**config.mk**
```make
export PLATFORM = ihp-sg13g2
export DESIGN_NAME = quiz_arbiter
export DESIGN_NICKNAME = d
export VERILOG_FILES = /design/src/rtl/quiz_pkg.sv /design/src/rtl/quiz_tick_gen.sv /design/src/rtl/quiz_arbiter.sv
export SDC_FILE = /design/constraint.sdc
export NUM_CORES = 1
export LEC_CHECK = 0
export BUFFER_PORTS_ARGS = -buffer_cell sg13g2_buf_4
export CAP_MARGIN = 20
export CORE_MARGIN = 30
export CORE_UTILIZATION = 40
export DETAILED_ROUTE_END_ITERATION = 7
export GPL_TIMING_DRIVEN = 0
export MAX_ROUTING_LAYER = Metal4
export PLACE_DENSITY = 0.66
export RECOVER_POWER = 25
export SLEW_MARGIN = 15
export SYNTH_ARGS = -nofsm -noshare
export SYNTH_HDL_FRONTEND = slang
export SYNTH_HIERARCHICAL = 1
export SYNTH_SLANG_ARGS = --single-unit
```
**constraint.sdc**
```tcl
create_clock -name CLK -period 3.7 [get_ports CLK]
set_input_delay 0.555 -clock CLK [delete_from_list [all_inputs] [get_ports CLK]]
set_output_delay 0.555 -clock CLK [all_outputs]
set_load 0.02 [all_outputs]
```
**src/rtl/quiz_pkg.sv**
```systemverilog
// Shared types, widths and helpers for the quiz buzzer arbiter.
package quiz_pkg;

  localparam int unsigned KEY_W = 16;
  localparam int unsigned IDX_W = 4;
  localparam int unsigned BCD_W = 4;

  typedef enum logic [2:0] {
    ST_IDLE    = 3'd0,
    ST_ARMED   = 3'd1,
    ST_LOCKED  = 3'd2,
    ST_TIMEOUT = 3'd3,
    ST_FOUL    = 3'd4
  } state_e;

  // Highest-numbered set bit of an active-high pressed mask.
  function automatic logic [IDX_W-1:0] prio_enc(input logic [KEY_W-1:0] act);
    logic [IDX_W-1:0] idx;
    idx = '0;
    for (int unsigned i = 0; i < KEY_W; i++) begin
      if (act[i]) idx = IDX_W'(i);
    end
    return idx;
  endfunction

  // 5-bit binary to two BCD digits {tens, units}.
  function automatic logic [2*BCD_W-1:0] bin5_to_bcd(input logic [4:0] v);
    logic [BCD_W-1:0] hi;
    logic [BCD_W-1:0] lo;
    hi = BCD_W'(v / 5'd10);
    lo = BCD_W'(v % 5'd10);
    return {hi, lo};
  endfunction

endpackage

```
**src/rtl/quiz_tick_gen.sv**
```systemverilog
// Countdown prescaler: one-cycle tick every TICK_DIV enabled cycles.
module quiz_tick_gen #(
  parameter int unsigned TICK_DIV = 1000
) (
  input  logic clk_i,
  input  logic rst_i,
  input  logic clr_i,
  input  logic en_i,
  output logic tick_o
);

  localparam int unsigned PW = $clog2(TICK_DIV);
  localparam logic [PW-1:0] TERM = PW'(TICK_DIV - 1);

  logic [PW-1:0] cnt_q;
  logic [PW-1:0] cnt_d;

  assign tick_o = en_i && !clr_i && (cnt_q == TERM);

  // Next prescaler value: clear wins, then wrap at terminal count.
  always_comb begin
    cnt_d = cnt_q;
    if (clr_i) begin
      cnt_d = '0;
    end else if (en_i) begin
      cnt_d = (cnt_q == TERM) ? '0 : cnt_q + 1'b1;
    end
  end

  // Prescaler register.
  always_ff @(posedge clk_i) begin
    if (rst_i) cnt_q <= '0;
    else       cnt_q <= cnt_d;
  end

endmodule

```
**src/rtl/quiz_arbiter.sv**
```systemverilog
// Quiz buzzer arbiter: arms a countdown, locks the first (highest) key,
// flags early presses as fouls and drives buzzer and BCD display.
module quiz_arbiter
  import quiz_pkg::*;
#(
  parameter int unsigned TICK_DIV   = 1000,
  parameter int unsigned ANSWER_SEC = 9,
  parameter int unsigned BUZZ_CYC   = 100
) (
  input  logic             CLK,
  input  logic             RST,
  input  logic             START,
  input  logic             CLEAR,
  input  logic [KEY_W-1:0] Key,
  output logic [2:0]       State,
  output logic [IDX_W-1:0] Winner,
  output logic             WinValid,
  output logic             Foul,
  output logic             Buzz,
  output logic [BCD_W-1:0] DispHi,
  output logic [BCD_W-1:0] DispLo,
  output logic             DispBlank
);

  localparam int unsigned BW = $clog2(BUZZ_CYC + 1);
  localparam logic [BW-1:0] BUZZ_LOAD = BW'(BUZZ_CYC);
  localparam logic [3:0]    CNT_LOAD  = 4'(ANSWER_SEC);

  logic [KEY_W-1:0] key_s1_q, key_s2_q;
  state_e           state_q, state_d;
  logic [3:0]       count_q, count_d;
  logic [IDX_W-1:0] winner_q, winner_d;
  logic             valid_q, valid_d;
  logic [BW-1:0]    buzz_q, buzz_d;
  logic             press, tick;
  logic [IDX_W-1:0] idx;
  logic [2*BCD_W-1:0] win_bcd;

  assign press   = ~&key_s2_q;
  assign idx     = prio_enc(~key_s2_q);
  assign win_bcd = bin5_to_bcd({1'b0, winner_q} + 5'd1);

  quiz_tick_gen #(.TICK_DIV(TICK_DIV)) u_tick (
    .clk_i  (CLK),
    .rst_i  (RST),
    .clr_i  (state_q != ST_ARMED),
    .en_i   (state_q == ST_ARMED),
    .tick_o (tick)
  );

  // Two-flop synchronizer for the asynchronous active-low keys.
  always_ff @(posedge CLK) begin
    if (RST) begin
      key_s1_q <= '1;
      key_s2_q <= '1;
    end else begin
      key_s1_q <= Key;
      key_s2_q <= key_s1_q;
    end
  end

  // Next-state logic; a press in the same cycle as the final tick still wins.
  always_comb begin
    state_d  = state_q;
    count_d  = count_q;
    winner_d = winner_q;
    valid_d  = valid_q;
    buzz_d   = (buzz_q != '0) ? buzz_q - 1'b1 : '0;
    if (CLEAR) begin
      state_d  = ST_IDLE;
      count_d  = '0;
      winner_d = '0;
      valid_d  = 1'b0;
      buzz_d   = '0;
    end else begin
      unique case (state_q)
        ST_IDLE: begin
          if (press) begin
            state_d  = ST_FOUL;
            winner_d = idx;
            valid_d  = 1'b1;
            buzz_d   = BUZZ_LOAD;
          end else if (START) begin
            state_d = ST_ARMED;
            count_d = CNT_LOAD;
          end
        end
        ST_ARMED: begin
          if (press) begin
            state_d  = ST_LOCKED;
            winner_d = idx;
            valid_d  = 1'b1;
            buzz_d   = BUZZ_LOAD;
          end else if (tick) begin
            count_d = count_q - 1'b1;
            if (count_q == 4'd1) begin
              state_d = ST_TIMEOUT;
              buzz_d  = BUZZ_LOAD;
            end
          end
        end
        default: ;
      endcase
    end
  end

  // State registers.
  always_ff @(posedge CLK) begin
    if (RST) begin
      state_q  <= ST_IDLE;
      count_q  <= '0;
      winner_q <= '0;
      valid_q  <= 1'b0;
      buzz_q   <= '0;
    end else begin
      state_q  <= state_d;
      count_q  <= count_d;
      winner_q <= winner_d;
      valid_q  <= valid_d;
      buzz_q   <= buzz_d;
    end
  end

  // Display selection from registered state.
  always_comb begin
    DispBlank = 1'b0;
    DispHi    = '0;
    DispLo    = '0;
    unique case (state_q)
      ST_ARMED, ST_TIMEOUT: DispLo = count_q;
      ST_LOCKED, ST_FOUL:   {DispHi, DispLo} = win_bcd;
      default:              DispBlank = 1'b1;
    endcase
  end

  assign State    = state_q;
  assign Winner   = winner_q;
  assign WinValid = valid_q;
  assign Foul     = (state_q == ST_FOUL);
  assign Buzz     = (buzz_q != '0);

endmodule

```
# ---- Word level (Yosys, flattened, before mapping)
# Index checks and enable logic that the tools add are counted.
dict set report word_totals {
  ff_bits 61
  input_bits 20
  out_inout_bits 19
  word_cells 82
}
dict set report classes {
  addsub 4
  div_mod_pow 2
  eq_ne 14
  muxes 36
  bitwise 2
  reduce_logical 16
}
# op count
set ops {}
lappend ops {{$mux 4} 19}
lappend ops {{$mux 7} 5}
lappend ops {{$not 16->16} 1}
lappend ops {{$pmux 4 s2} 2}
lappend ops {{$reduce_and 16->1} 1}
lappend ops {{$mux 3} 5}
lappend ops {{$pmux 7 s2} 1}
lappend ops {{$add 10x1->10 const B} 1}
lappend ops {{$eq 10x10->1 const B} 1}
lappend ops {{$mux 10} 1}
lappend ops {{$reduce_or 2->1} 5}
lappend ops {{$ne 3x3->1 const B} 3}
lappend ops {{$ne 2x2->1 const B} 4}
lappend ops {{$reduce_bool 7->1} 1}
lappend ops {{$sub 7x1->7 const B} 1}
lappend ops {{$eq 3x2->1 const B} 2}
lappend ops {{$pmux 3 s2} 1}
lappend ops {{$add 4x1->5 const B} 1}
lappend ops {{$div 5x4->5 const B} 1}
lappend ops {{$mod 5x4->5 const B} 1}
lappend ops {{$reduce_and 5->1} 1}
lappend ops {{$eq 4x1->1 const B} 1}
lappend ops {{$reduce_and 4->1} 1}
lappend ops {{$reduce_or 4->1} 1}
lappend ops {{other kinds (11)} 13}

# ---- Logic depth before layout (Yosys ltp)
dict set report logic_depth {
  word_depth 16
  ltp_mapped 11
  ltp_nobuf 11
}

# ---- By module
# Netlist, hierarchy kept.
# module instances cells_each area_each_um2 seq_area_each_um2
set modules_own_cells {}
lappend modules_own_cells {quiz_arbiter 1 234 4202.0 2498.4}
lappend modules_own_cells {quiz_tick_gen 1 53 929.0 489.9}

# ---- Worst setup path before layout
# Ideal clock, no wire load.
dict set report synth_path {
  kind {reg-to-reg}
  start {register state_q[1] (netlist: State[1])}
  end {register count_q[0]}
  setup_ps 117
  arrival_ps 1582
  required_ps 3583
  path_slack_ps 2001
  stages_incl_launch_ff 12
  n_path_buf 0
  cell_sequence {dfrbpq_1 -> nor2_2 -> nand2_1 -> inv_1 -> nand4_1 -> nor4_2 -> nor2b_1 -> mux2_1 -> nand2_1 -> nor2_2 -> mux2_1 -> and2_1}
}
dict set report synth_between {
  elab_chain_len 6
}
# element line
set synth_rtl {}
lappend synth_rtl {{start: declaration} quiz_arbiter.sv:30} ;# state_e state_q, state_d;
lappend synth_rtl {{start signal: assignment} quiz_arbiter.sv:116} ;# state_q <= state_d;
lappend synth_rtl {{$ne 3x1->1} quiz_arbiter.sv:46} ;# .clr_i (state_q != ST_ARMED),
lappend synth_rtl {{$logic_not 1->1} quiz_tick_gen.sv:18} ;# assign tick_o = en_i && !clr_i && (cnt_q == TERM);
lappend synth_rtl {{$logic_and 1x1->1 (*) (2 in series)} quiz_tick_gen.sv:18}
lappend synth_rtl {{via tick} quiz_arbiter.sv:35} ;# logic press, tick;
lappend synth_rtl {{$ne 2x2->1 (no source line) (*)} --}
lappend synth_rtl {{$reduce_and 5->1 (no source line) (*)} --}
lappend synth_rtl {{end signal: assignment} quiz_arbiter.sv:117} ;# count_q <= count_d;
lappend synth_rtl {{end: declaration} quiz_arbiter.sv:31} ;# logic [3:0] count_q, count_d;
# The timed path passes the listed nets; every way through them passes the cells marked *.
# A chain may end at the register's enable or synchronous reset.

# ---- Final worst setup path
# Ends and elaborated chain as after synthesis.

==> metrics.md <==
| Metric | Value |
|---|---|
| Synth Instances | `around 290` |
| CTS tree | `built` |
| 1st-iter DRT viols | `91` |
| Share of layout cells above drive strength 1 | `0.147` |
| Crit-path cells | `nor2_2, nand2_1, inv_1, nand4_1, nor4_2, nor2b_1, mux2_1, nand2_1, nor2_2, mux2_1, and2_1` |
| P_leak | `396 nW` |
| Layout area overhead | `27.1%` |
| Max-fanout violation count | `1` |
| I/O Buffers | `35` |
| H-tree levels | `4` |
| Maximum capacitance violations | `0` |
| R2r endpoint | `count_q[0]` |
| CTS Root Cell | `buf_4` |
| Worst reg2reg setup slack | `1.72 ns` |
| Vias in the first global route | `around 2.2k` |
| RSZ-0062 raised after global routing | `no` |
| Slew Viols, Final | `0` |
| Setup bufs post-CTS | `0` |
| WHS Path Cells | `1` |
| Post-synthesis register bit count | `approximately 60` |
| Synth Warn # | `4` |
| CP required | `3.91 ns` |
| Largest net degree at the start of global routing | `17` |
| Num ports | `39` |
| Antenna Cells | `0` |
| Die area | `30000 µm²` |
| Worst rel slew slack | `0.913` |
| Finish-stage setup viols | `0` |
| Xor and xnor area share after synthesis | `0.0368` |
| Row Count | `29` |
| Kind of critical path | `flip-flop to flip-flop` |
| Ys flop type | `dfrbpq_1` |
| Cell variety after synth | `35` |
| Buf/Inv on CP | `1` |
| HP Class | `flip-flop to flip-flop` |
| Worst Hold Launch | `key_s1_q[9]` |
| Final ANT Viol Nets | `0` |
| CTS-repair resized insts | `0` |
| Hold_buf cts | `0` |
| Post-synthesis compound-gate area fraction | `0.0855` |
| Minimum clock period | `between 1.5 and 2 ns` |
| Vias/cell | `5.19` |
| Worst setup SP type | `flip-flop` |
| Routed WL per cell | `around 20 µm` |
| Clock-pin slew on the worst setup and hold paths | `~0.03 ns` |
| CP endpoint kind | `flip-flop` |
| Hold Path End | `key_s2_q[9]` |
| R2R Path Start | `State[1]` |
| GRT Residual Overflow | `0` |
| Top Family by Delay on Critical Path | `simple AND/OR/NAND/NOR gates` |
| Sum of negative setup slack | `0 ns` |
| Final period utilization | `0.534` |
| Seq/Total Area, Yosys | `0.582` |
| Final Hold Viols | `0` |
| R2R cell count | `11` |
| Clock Path Buffers | `2` |
| Tap Cells | `0` |
| Slowest cell on crit path | `dfrbpq_1` |
| Violated checks | `max-fanout violations` |
| Area leader, netlist | `dfrbpq_1` |
| DP Wirelength | `about 6500 µm` |
| Clk_skew | `0.00980 ns` |
| Cell Pwr Density | `232 nW/µm²` |
| Synth Cell Area | `5130 µm²` |
| Synth top area share | `0.582` |
| Most frequent cells in the layout | `dfrbpq_1 (61), tiehi (61), buf_4 (37)` |
| RePlAce Congestion | `around 0.62` |
| Simple-gate area share of the yosys netlist | `0.239` |
| Synth Area per Inst | `17.9 µm²` |
| Clock sinks | `61` |
| Fillers | `between 700 and 800` |
| Drt pass-1 iters | `4` |
| Max VDD drop | `around 2600 µV` |
| Final net count | `about 430` |
| Die height | `between 150 and 200 µm` |
| Status | `finished with violations` |
| Top cells by area, synth | `dfrbpq_1 (58%), or2_1 (6.2%), o21ai_1 (4.1%)` |
| CTS Buf Count | `17` |
| Vias post-DR | `~2.1k` |
| Placement Cell Area | `around 6000 µm²` |
| Routed WL | `8320 µm` |
| Actual slew at the worst max-slew pin | `~0.22 ns` |
| First-pass GRT wire length | `between 10000 and 15000 µm` |
| Hold slack | `roughly 0.28 ns` |
| Core region area | `12400 µm²` |
| Skew-Pair Late Insertion Delay | `about 0.33 ns` |
| Max FO, Critical Path | `8` |
| DRC violations left | `0` |
| Die X | `about 170 µm` |
| Worst Setup SP | `State[1]` |
| Initial antenna violation count | `0` |
| Max Freq | `between 500 and 600 MHz` |
| Max incr delay on CP | `0.23 ns` |
| Final instance area | `between 6000 and 7000 µm²` |
| Worst path arrival time | `~2.2 ns` |
| Largest family of logic cells by synthesized area | `simple AND/OR/NAND/NOR gates` |
| Starting density of the core | `0.415` |
| GRT Util Overall | `0.0569` |
| Portion of netlist area occupied by mux cells | `0.0145` |
how the worst max path moves through the flow:
| stage | endpoint | cells past startpoint |
|---|---|---|
| 3_3_place_gp | count_q[0] | 11 |
| 2_1_floorplan | count_q[0] | 11 |
| 3_5_place_dp | count_q[0] | 11 |
| 6_report | count_q[0] | 11 |
| 5_1_grt | count_q[0] | 11 |
| 4_1_cts | count_q[0] | 11 |
Yosys cell counts (5+ instances only):
library cell / n
dfrbpq_1: 61
nor2b_1: 6
xnor2_1: 5
xor2_1: 8
buf_1: 13
o21ai_1: 23
nand4_1: 8
a21oi_1: 16
and2_1: 5
nor2_1: 23
nand2_1: 21
inv_1: 10
nand3_1: 10
or2_1: 35
nor3_1: 6
worst register-to-register path: stages, from the launching register on:
cell	delay [ns]
dfrbpq_1	0.23
nor2_2	0.18
nand2_1	0.16
inv_1	0.16
nand4_1	0.20
nor4_2	0.14
nor2b_1	0.16
mux2_1	0.13
nand2_1	0.07
nor2_2	0.14
mux2_1	0.20
and2_1	0.09
flip-flops by register name, summed over array words and instances, names as in the netlist:
register / count
key_s2_q: 16
count_q: 4
WinValid: 1
Winner: 4
key_s1_q: 16
buzz_q: 7
State: 3
u_tick/cnt_q: 10
area by class of cell:
class                   instances  area [µm²]  share of cell area
tie cells                      64         464              0.0712
repair buffers                 41         544              0.0835
clock inverters                 3        16.3             0.00250
plain buffers                  16         131              0.0200
clock buffers                  17         392              0.0601
flip-flops and latches         61        2990               0.458
multi-input cells             197        1930               0.296
inverters                      10        54.4             0.00835
power breakdown:
part | internal (W) | switching [W]
logic | 0.0000518 | 0.0000561
clock network | 0.000327 | 0.000178
registers | 0.000889 | 0.0000106
total | 0.00127 | 0.000244
kinds of logic (layout without fill, tap and decap cells):
kind of cell,after synthesis,after routing
AND/OR/NAND/NOR,134,134
flip-flops,61,61
AO/OA/AOI/OAI,46,46
buffers and inverters,26,87
XOR/XNOR,13,13
multiplexers,4,4
other,3,64
stage by stage:
stage | worst slack [ns] | total power, W | util | cells
after global routing | 1.47 | 0.00157 | 0.527 | 409
after CTS | 1.70 | 0.00153 | 0.528 | 409
after global placement | 1.77 | 0.00101 | 0.492 | 383
after detailed placement | 1.72 | 0.00102 | 0.495 | 389
final | 1.72 | 0.00151 | 0.527 | 409
after floorplan | 2.00 | 0.000974 | - | 348
routing by layer:
metal | global-route usage | share of wire | vias up | routed length (µm)
Metal1 | - | - | 1191 | -
Metal5 | - | 0 | - | 0
Metal4 | 0 | 0.013 | 0 | 105
Metal2 | 0.105 | 0.56 | 906 | 4630
Metal3 | 0.0635 | 0.43 | 26 | 3580
No activity file was read; power rests on OpenSTA's default activity.
